## src/rtl/neuron_mac_datapath_if.sv

```systemverilog
// Bus between the neuron control unit and its MAC datapath: pair writes, threshold load, MAC enables, result.
// Latency: none, plain wires; the datapath registers everything behind it.
// Backpressure: none; output_ready only qualifies the result outputs, it never stalls the pipeline.
//
// master = control unit side, slave = neuron_mac_datapath side.
interface neuron_mac_datapath_if #(
    parameter int DATA_W = 8,
    parameter int ACC_W  = 24
);
    logic                     rst_mem;
    logic                     wr_en;
    logic        [5:0]        wr_data_ptr;
    logic signed [DATA_W-1:0] data_in;
    logic signed [DATA_W-1:0] weight_in;
    logic                     thr_wr;
    logic signed [ACC_W-1:0]  thr_in;
    logic                     threshold_ready;
    logic                     mul_mem_en;
    logic                     ac_mem_en;
    logic        [5:0]        rd_data_ptr;
    logic                     output_ready;
    logic signed [ACC_W-1:0]  acc_out;
    logic                     fire;
    logic                     result_valid;

    modport master (
        output rst_mem, wr_en, wr_data_ptr, data_in, weight_in, thr_wr, thr_in,
               mul_mem_en, ac_mem_en, rd_data_ptr, output_ready,
        input  threshold_ready, acc_out, fire, result_valid
    );

    modport slave (
        input  rst_mem, wr_en, wr_data_ptr, data_in, weight_in, thr_wr, thr_in,
               mul_mem_en, ac_mem_en, rd_data_ptr, output_ready,
        output threshold_ready, acc_out, fire, result_valid
    );
endinterface

```

## src/rtl/neuron_mac_datapath.sv

```systemverilog
// Neuron MAC datapath: stores input/weight pairs and a threshold, saturating multiply-accumulate, fire compare.
// Latency: enable in cycle N -> product reg end of N -> acc updated end of N+1; DONE two idle cycles later.
// Backpressure: none; control paces the enables, output_ready only gates result_valid/acc_out/fire.
//
// Ports: clk, rst_n (async active-low) plus bus (slave modport): write port (wr_en, wr_data_ptr,
// data_in, weight_in), threshold load (thr_wr, thr_in, threshold_ready), MAC enables
// (mul_mem_en, ac_mem_en, rd_data_ptr, rst_mem) and result (output_ready, result_valid, acc_out, fire).
module neuron_mac_datapath #(
    parameter int DATA_W = 8,
    parameter int ACC_W  = 24,
    parameter int DEPTH  = 64
) (
    input  logic                 clk,
    input  logic                 rst_n,
    neuron_mac_datapath_if.slave bus
);
    localparam int PROD_W = 2 * DATA_W;
    localparam logic signed [ACC_W-1:0] ACC_MAX = {1'b0, {(ACC_W-1){1'b1}}};
    localparam logic signed [ACC_W-1:0] ACC_MIN = {1'b1, {(ACC_W-1){1'b0}}};

    typedef enum logic [1:0] {
        S_EMPTY = 2'd0,
        S_ARMED = 2'd1,
        S_ACCUM = 2'd2,
        S_DONE  = 2'd3
    } state_t;

    // Pair memories: no reset, no read-during-write bypass (a same-cycle read sees the old word).
    logic signed [DATA_W-1:0] x_mem [DEPTH];
    logic signed [DATA_W-1:0] w_mem [DEPTH];

    always_ff @(posedge clk) begin
        if (bus.wr_en) begin
            x_mem[bus.wr_data_ptr] <= bus.data_in;
            w_mem[bus.wr_data_ptr] <= bus.weight_in;
        end
    end

    logic signed [PROD_W-1:0] prod_d;
    logic signed [PROD_W-1:0] p_q;
    logic                     v1_q;
    logic signed [ACC_W-1:0]  acc_q;
    logic signed [ACC_W-1:0]  acc_sat;
    logic signed [ACC_W:0]    sum;
    logic                     ovf;
    logic                     sat_flag_q;

    assign prod_d = PROD_W'(x_mem[bus.rd_data_ptr]) * PROD_W'(w_mem[bus.rd_data_ptr]);

    // One guard bit above the accumulator: a disagreement between the top two bits is an overflow.
    assign sum = (ACC_W+1)'(acc_q) + (ACC_W+1)'(p_q);

    always_comb begin
        acc_sat = sum[ACC_W-1:0];
        ovf     = 1'b0;
        if (sum[ACC_W] != sum[ACC_W-1]) begin
            ovf     = 1'b1;
            acc_sat = sum[ACC_W] ? ACC_MIN : ACC_MAX;
        end
    end

    // rst_mem has priority over both stages, so an accumulate landing in the same cycle is dropped.
    always_ff @(posedge clk or negedge rst_n) begin
        if (!rst_n) begin
            p_q        <= '0;
            v1_q       <= 1'b0;
            acc_q      <= '0;
            sat_flag_q <= 1'b0;
        end else if (bus.rst_mem) begin
            p_q        <= '0;
            v1_q       <= 1'b0;
            acc_q      <= '0;
            sat_flag_q <= 1'b0;
        end else begin
            if (bus.mul_mem_en) begin
                p_q <= prod_d;
            end
            v1_q <= bus.mul_mem_en & bus.ac_mem_en;
            if (v1_q) begin
                acc_q      <= acc_sat;
                sat_flag_q <= sat_flag_q | ovf;
            end
        end
    end

    state_t                  state_q, state_d;
    logic                    idle_q, idle_d;
    logic signed [ACC_W-1:0] thr_q, thr_d;
    logic                    fire_q, fire_d;

    always_ff @(posedge clk or negedge rst_n) begin
        if (!rst_n) begin
            state_q <= S_EMPTY;
            idle_q  <= 1'b0;
            thr_q   <= '0;
            fire_q  <= 1'b0;
        end else begin
            state_q <= state_d;
            idle_q  <= idle_d;
            thr_q   <= thr_d;
            fire_q  <= fire_d;
        end
    end

    always_comb begin
        state_d = state_q;
        idle_d  = 1'b0;
        thr_d   = thr_q;
        fire_d  = fire_q;
        case (state_q)
            S_EMPTY: begin
                if (bus.thr_wr) begin
                    thr_d   = bus.thr_in;
                    state_d = S_ARMED;
                end
            end
            S_ARMED: begin
                if (bus.thr_wr) begin
                    thr_d = bus.thr_in;
                end
                if (v1_q) begin
                    state_d = S_ACCUM;
                end
            end
            S_ACCUM: begin
                // Threshold is frozen while accumulating. Two idle cycles in a row mean the
                // pipeline has drained and acc_q is final, so fire is sampled on the way into DONE.
                if (!bus.mul_mem_en && !v1_q) begin
                    if (idle_q) begin
                        state_d = S_DONE;
                        fire_d  = (acc_q >= thr_q);
                    end else begin
                        idle_d = 1'b1;
                    end
                end
            end
            S_DONE: begin
                if (bus.thr_wr) begin
                    thr_d = bus.thr_in;
                end
            end
            default: state_d = S_EMPTY;
        endcase
        if (bus.rst_mem && (state_q != S_EMPTY)) begin
            state_d = S_ARMED;
            idle_d  = 1'b0;
            fire_d  = 1'b0;
        end
    end

    assign bus.threshold_ready = (state_q != S_EMPTY);
    assign bus.result_valid    = bus.output_ready & (state_q == S_DONE);
    assign bus.acc_out         = bus.result_valid ? acc_q : '0;
    assign bus.fire            = bus.result_valid & fire_q;

endmodule

```

## src/flat_wrapper.sv

```systemverilog
// flat-port wrapper written by rule: the top's interface ports become plain ports
module neuron_mac_datapath_flat 
#(
    parameter int DATA_W = 8,
    parameter int ACC_W  = 24,
    parameter int DEPTH  = 64
)
  (clk, rst_n, bus_rst_mem, bus_wr_en, bus_wr_data_ptr, bus_data_in, bus_weight_in, bus_thr_wr, bus_thr_in, bus_mul_mem_en, bus_ac_mem_en, bus_rd_data_ptr, bus_output_ready, bus_threshold_ready, bus_acc_out, bus_fire, bus_result_valid);
  neuron_mac_datapath_if #(.DATA_W(DATA_W), .ACC_W(ACC_W)) bus_i ();
  input  logic clk;
  input  logic rst_n;
  input wire logic [$bits(bus_i.rst_mem)-1:0] bus_rst_mem;
  input wire logic [$bits(bus_i.wr_en)-1:0] bus_wr_en;
  input wire logic [$bits(bus_i.wr_data_ptr)-1:0] bus_wr_data_ptr;
  input wire logic [$bits(bus_i.data_in)-1:0] bus_data_in;
  input wire logic [$bits(bus_i.weight_in)-1:0] bus_weight_in;
  input wire logic [$bits(bus_i.thr_wr)-1:0] bus_thr_wr;
  input wire logic [$bits(bus_i.thr_in)-1:0] bus_thr_in;
  input wire logic [$bits(bus_i.mul_mem_en)-1:0] bus_mul_mem_en;
  input wire logic [$bits(bus_i.ac_mem_en)-1:0] bus_ac_mem_en;
  input wire logic [$bits(bus_i.rd_data_ptr)-1:0] bus_rd_data_ptr;
  input wire logic [$bits(bus_i.output_ready)-1:0] bus_output_ready;
  output wire logic [$bits(bus_i.threshold_ready)-1:0] bus_threshold_ready;
  output wire logic [$bits(bus_i.acc_out)-1:0] bus_acc_out;
  output wire logic [$bits(bus_i.fire)-1:0] bus_fire;
  output wire logic [$bits(bus_i.result_valid)-1:0] bus_result_valid;
  assign bus_i.rst_mem = bus_rst_mem;
  assign bus_i.wr_en = bus_wr_en;
  assign bus_i.wr_data_ptr = bus_wr_data_ptr;
  assign bus_i.data_in = bus_data_in;
  assign bus_i.weight_in = bus_weight_in;
  assign bus_i.thr_wr = bus_thr_wr;
  assign bus_i.thr_in = bus_thr_in;
  assign bus_i.mul_mem_en = bus_mul_mem_en;
  assign bus_i.ac_mem_en = bus_ac_mem_en;
  assign bus_i.rd_data_ptr = bus_rd_data_ptr;
  assign bus_i.output_ready = bus_output_ready;
  assign bus_threshold_ready = bus_i.threshold_ready;
  assign bus_acc_out = bus_i.acc_out;
  assign bus_fire = bus_i.fire;
  assign bus_result_valid = bus_i.result_valid;
  neuron_mac_datapath #(.DATA_W(DATA_W), .ACC_W(ACC_W), .DEPTH(DEPTH)) u_core (.clk(clk), .rst_n(rst_n), .bus(bus_i));
endmodule
```

## config.mk

```make
export PLATFORM = ihp-sg13g2
export DESIGN_NAME = neuron_mac_datapath_flat
export DESIGN_NICKNAME = d
export VERILOG_FILES = /design/src/rtl/neuron_mac_datapath_if.sv /design/src/rtl/neuron_mac_datapath.sv /design/src/flat_wrapper.sv
export SDC_FILE = /design/constraint.sdc
export NUM_CORES = 1
export LEC_CHECK = 0
export BUFFER_PORTS_ARGS = -buffer_cell sg13g2_buf_2
export CORE_MARGIN = 20
export CORE_UTILIZATION = 55
export CTS_CLUSTER_DIAMETER = 200
export DETAILED_ROUTE_END_ITERATION = 7
export PLACE_DENSITY = 0.84
export REMOVE_ABC_BUFFERS = 1
export SYNTH_ARGS = -nofsm -noshare
export SYNTH_HDL_FRONTEND = slang
export SYNTH_SLANG_ARGS = --single-unit
```

## constraint.sdc

```tcl
create_clock -name clk -period 4.6 [get_ports clk]
set_clock_uncertainty 0.15 [all_clocks]
set_input_delay 0.23 -clock clk [delete_from_list [all_inputs] [get_ports clk]]
set_output_delay 0.23 -clock clk [all_outputs]
set_load 0.02 [all_outputs]
```

Word-level counts from Yosys, hierarchy flattened

Memory sizes are Yosys's and may differ from the RTL's.
Index checks and enable logic that the tools add are counted.

Bits in registers: 69
RAM bits: 1024
Output and inout bits: 27
Logic and storage cells: 63
Memories: 2

Memories:

| name         | words | width | rd ports | clocked after Yosys merged registers in | wr ports | RTL line                  | RTL |
|---|---|---|---|---|---|---|---|
| u_core.w_mem | 64    | 8     | 1        | 0                                       | 1        | neuron_mac_datapath.sv:30 | `logic signed [DATA_W-1:0] w_mem [DEPTH];` |
| u_core.x_mem | 64    | 8     | 1        | 0                                       | 1        | neuron_mac_datapath.sv:29 | `logic signed [DATA_W-1:0] x_mem [DEPTH];` |

Add/sub/neg operators: 1
Multiply operators: 1
$lt $le $gt $ge: 1
Equal/unequal tests: 8
Mux-type cells: 24
Bitwise gates (word level): 3
Reductions and logical operators: 16

Operators by type and width:

| operator                                             | number |
|---|---|
| two-way mux 24 bit                                   | 5 |
| two-way mux 16 bit                                   | 2 |
| adder 24 x 16 -> 25 bit                              | 1 |
| greater-or-equal comparator 24 bit                   | 1 |
| multiplier 8 x 8 -> 16 bit                           | 1 |
| nonzero test 2 bit                                   | 6 |
| two-way mux 1 bit                                    | 11 |
| two-way mux 2 bit                                    | 5 |
| != test 3 x 1 -> 1 bit (second input constant)       | 3 |
| one-hot mux 2 bit (3 select lines)                   | 1 |
| AND reduction 5 bit                                  | 1 |
| equality test 2 bit (second input constant)          | 2 |
| nonzero test 4 bit                                   | 1 |
| bitwise AND 1 bit                                    | 3 |
| != test 3 x 2 -> 1 bit (second input constant)       | 1 |
| AND reduction 3 bit                                  | 1 |
| OR reduction 3 bit                                   | 1 |
| equality test 2 x 1 -> 1 bit (second input constant) | 1 |
| logical AND 1 bit                                    | 2 |
| zero test 1 bit                                      | 2 |
| zero test 2 bit                                      | 1 |
| AND reduction 2 bit                                  | 1 |
| != test 1 bit                                        | 1 |

Longest topological paths before layout

Depth in word-level cells: 5
Gate-level depth with buffers: 31
Depth with buffers taken out: 22

Least setup slack after synthesis

No wires, ideal clock.

Kind: input -> register
From: input bus_rd_data_ptr[2]
To: register u_core.p_q[14]
Library setup time: 0.126 ns
Arrival: 3.350 ns
Path slack: 0.975 ns
Cell stages on the path: 28
Path buffers: 7
Path through: buf_16 > buf_16 > buf_16 > mux4_1 > a221oi_1 > a22oi_1 > and3_1 > buf_4 > a221oi_1 > buf_2 > or4_1 > nand4_1 > xnor2_1 > xnor2_1 > a221oi_1 > buf_4 > nand2b_2 > nand2_1 > a221oi_1 > o21ai_1 > a21oi_2 > a21oi_2 > o21ai_1 > buf_4 > o21ai_1 > and3_1 > o21ai_1 > a21oi_1

Longest elaborated chain between the ends: 4

Ends and longest elaborated chain:

| item                                               | RTL line                  | RTL |
|---|---|---|
| start: declaration                                 | flat_wrapper.sv:21        | `input wire logic [$bits(bus_i.rd_data_ptr)-1:0] bus_rd_data_ptr;` |
| memory read (64 x 8 bit), on equally long branches | -                         |  |
| multiplier 8 x 8 -> 16 bit *                       | neuron_mac_datapath.sv:48 | `assign prod_d = PROD_W'(x_mem[bus.rd_data_ptr]) * PROD_W'(w_mem[bus.rd_data_ptr]);` |
| two-way mux 16 bit *                               | neuron_mac_datapath.sv:75 | `if (bus.mul_mem_en) begin` |
| two-way mux 16 bit *                               | neuron_mac_datapath.sv:69 | `end else if (bus.rst_mem) begin` |
| end signal: assignment                             | neuron_mac_datapath.sv:76 | `p_q <= prod_d;` |
| end: declaration                                   | neuron_mac_datapath.sv:40 | `logic signed [PROD_W-1:0] p_q;` |

Mark *: on every way between the ends. The rest lies on a longest branch, timed or not. The select of a mux whose other input is x is not followed.
A chain may end at the register's enable or synchronous reset.

Worst setup path after layout

Ends and elaborated chain as after synthesis.

==> results by group <==
Floorplan
  – I/O pin cnt: 87
  – Die Footprint: between 200,000 and 250,000 sq um
  – Chip width: 471.1 um
  – Site Rows: ~110
  – Tap Count: 0
  – Initial Utilization: between 50% and 60%
  – Core area: about 180,000 sq um
  – Die height: roughly 470 um

GRT
  – Vias in the first global route: around 40,000
  – Metal4 Use GR: less than 1%
  – Initial antenna violation count: 0
  – Grt Metal2 use: between 30% and 40%
  – GRT Total Usage: between 10% and 20%
  – Pin count of the biggest net entering global routing: 17
  – Metal3 Resource Use GR: between 10% and 20%
  – Layer with the highest usage: Metal2
  – GRT Residual Overflow: 0
  – First-pass GRT wire length: around 320,000 um

Cells and area
  – Share of cells above drive strength 1: approximately 7.4%
  – Fillcell total: around 7,800
  – Diode count: 0
  – Area growth, synth to finish: 17.40%
  – Layout Nets: 5,924
  – Finished Core Util: between 60% and 70%

Yosys
  – Seq cells post-synth: between 1,000 and 1,500
  – Mapped Cells: about 4,300
  – Sequential fraction of the synthesis area: about 52%
  – Commonest cells post-synth: 1,134 x mux2_1, 1,093 x dfrbpq_1, 353 x buf_1, 249 x mux4_1, 207 x nor2_1
  – Cell Area, Synth: between 100,000 and 150,000 sq um
  – Syn Area/Cell: ~24 sq um
  – Synth unique cells: 40
  – Ys flop type: dfrbpq_1
  – YS warnings: 1
  – Top cells by area, synth: dfrbpq_1 52%, mux2_1 20%, mux4_1 9.3%, buf_1 2.5%, nor2_1 1.5%
  – Post-synth top area share: roughly 52%
  – Yosys top cell by area: dfrbpq_1
  – Most frequent cell after synthesis: mux2_1

Setup path
  – Critical path's slowest cell: dlygate4sd3_1
  – CP endpoint kind: register
  – Largest stage delay, worst path: 0.37 ns
  – CP arrival: ~4.6 ns
  – Top cell by count, worst path: o21ai_1
  – Crit Path Max Fanout: 8
  – Worst Path Buf+Inv: 7
  – Req. time, crit path: about 4.8 ns
  – Crit Path Class: in -> reg
  – Startpoint types: input port
  – Top Family by Delay on Critical Path: buffers and inverters

Clock network
  – CTS tree: built
  – Maximum buffer depth of the clock tree: 4
  – Root Driver: buf_16
  – CTS buffer count: roughly 190
  – Clock Sinks: 1,093
  – H-tree depth: 5
  – Worst-Skew Late Latency: 0.43 ns
  – CTS clock-pin slew for the worst setup and hold paths: ~0.020 ns

Detailed routing
  – Routed WL: approximately 220,000 um
  – Vias: around 38,000
  – DRT Pass-1 Iters: 5
  – Routed WL per cell: 36.99 um
  – DRT iter0 DRCs: 2,539
  – DRC: 0
  – DRT antenna net count: 0
  – DR vias/cell: 6.552

Timing
  – Worst-Margin Slew: approximately 0.74 ns
  – Minimum clock period: between 4 and 5 ns
  – Tcrit/Tclk final: between 90% and 100%
  – Max-fanout violation count: 1
  – Fin worst setup slack: around 0.16 ns
  – Peak Freq: between 200 and 250 MHz
  – Final setup fails: 0
  – Slew HR: 70.47%
  – Endpoints failing hold: 0
  – Final Max Slew Viols: 0
  – RSZ-0062 raised after global routing: no

Status
  – Status: finished with violations
  – Failing checks: fanout limit

Worst hold path
  – HP Class: reg -> reg

Place
  – Final Wtd Congestion: 0.5312
  – Pre-CTS WS: -0.05600 ns
  – DP Wirelength: approximately 160,000 um
  – Port Buffers: 86

Pwr
  – Leak: 4947 nW
  – Power per cell area: roughly 230 nW/um^2
  – Worst IR drop on VDD: approximately 4300 uV

Run
  – Max_cap viols: 0
-- worst reg2reg max path: cells and delay by family (launching register included) --
kind | cells | stage delay (ns)
AO/OA/AOI/OAI | 12 | 1.41
buffers and inverters | 6 | 1.07
AND/OR/NAND/NOR | 7 | 0.78
multiplexers | 2 | 0.50
flip-flops | 1 | 0.21
XOR/XNOR | 1 | 0.11
-- cell families after synthesis --
family,after synthesis,synth area share [%]
multiplexers,1383,29.41
flip-flops,1093,52.37
AND/OR/NAND/NOR,778,6.582
buffers and inverters,577,6.086
AO/OA/AOI/OAI,374,3.743
XOR/XNOR,127,1.803
other,1,0.007099
-- placed cells by master (no fill, tap or decap), drive strengths merged, types with 9 or more instances in the layout --
master	netlist	layout
a22oi	58	58
nor2b	43	43
and2	54	54
buf	517	987
or3	9	9
inv	60	60
or2	21	21
mux2	1134	1134
xnor2	101	101
tiehi	1	1024
a21oi	96	96
xor2	26	26
nand2b	65	65
dfrbpq	1093	1093
nor4	14	14
dlygate4sd3	0	46
a221oi	38	38
nand4	28	28
a21o	25	25
nor3	56	56
mux4	249	249
and3	16	16
o21ai	157	157
nand3	62	62
nor2	214	214
nand2	178	178
-- layer usage --
layer   share of wire [%]  wire length, um
Metal4                5.2            11340
Metal3                 43            94230
Metal2                 51           111000
Metal5               0.31              681
-- through the flow --
stage          cells  hold WS (ns)  TNS (ns)  power, W  area, sq um
2_1_floorplan   4839       0.08872         0   0.01672       103800
3_3_place_gp    5625       0.09968         0   0.01768       110300
3_5_place_dp    5625        0.1031  -0.09055   0.01780       110300
4_1_cts         5866       0.02044         0   0.02695       119900
5_1_grt         5872       0.03806         0   0.02765       120000
6_report        5872        0.1117         0   0.02703       120000
-- flip-flops by register name, summed over array words and instances (netlist names) --
name and flops:
u_core.w_mem 512, u_core.state_q 2, u_core.fire_q 1, u_core.thr_q 24, u_core.acc_q 24, u_core.x_mem 512, u_core.p_q 16, u_core.idle_q 1
u_core.v1_q 1
-- path summary, 6_finish.rpt --
path,cells after the start,slack [ns],startpoint,to
setup / recovery,29,0.16,bus_rd_data_ptr[2],u_core.p_q[14]
hold / removal,1,0.11,u_core.idle_q,u_core.idle_q
setup reg to reg,28,0.27,u_core.w_mem[49][4],u_core.p_q[14]
hold reg to reg,1,0.11,u_core.idle_q,u_core.idle_q
max in group asynchronous,6,3.07,rst_n,u_core.acc_q[2]
min in group asynchronous,2,0.24,rst_n,u_core.p_q[11]
-- layout make-up --
cell class              instances  area, sq um  area share [%]
repair buffers                837         7374           6.143
flip-flops and latches       1093        53540           44.61
multi-input cells            2662        42480           35.39
inverters                      60        330.2          0.2751
tie cells                    1024         7432           6.192
clock buffers                 196         8869           7.389
-- power breakdown --
part	total (W)	internal (W)	switching (W)
Sequential	0.0150	0.0145	0.000484
Combinational	0.00286	0.00151	0.00134
Clock	0.00918	0.00618	0.00300
Total	0.0270	0.0222	0.00482
-- what timing repair did --
| action | CTS | global route |
|---|---|---|
| resized for setup | 0 | 3 |
| endpoints found under the hold margin | 101 | 7 |
| hold buffers | 45 | 1 |
| endpoints found under the setup margin | 0 | 1 |
| setup buffers | 0 | 5 |
(Power assumes the default switching activity.)
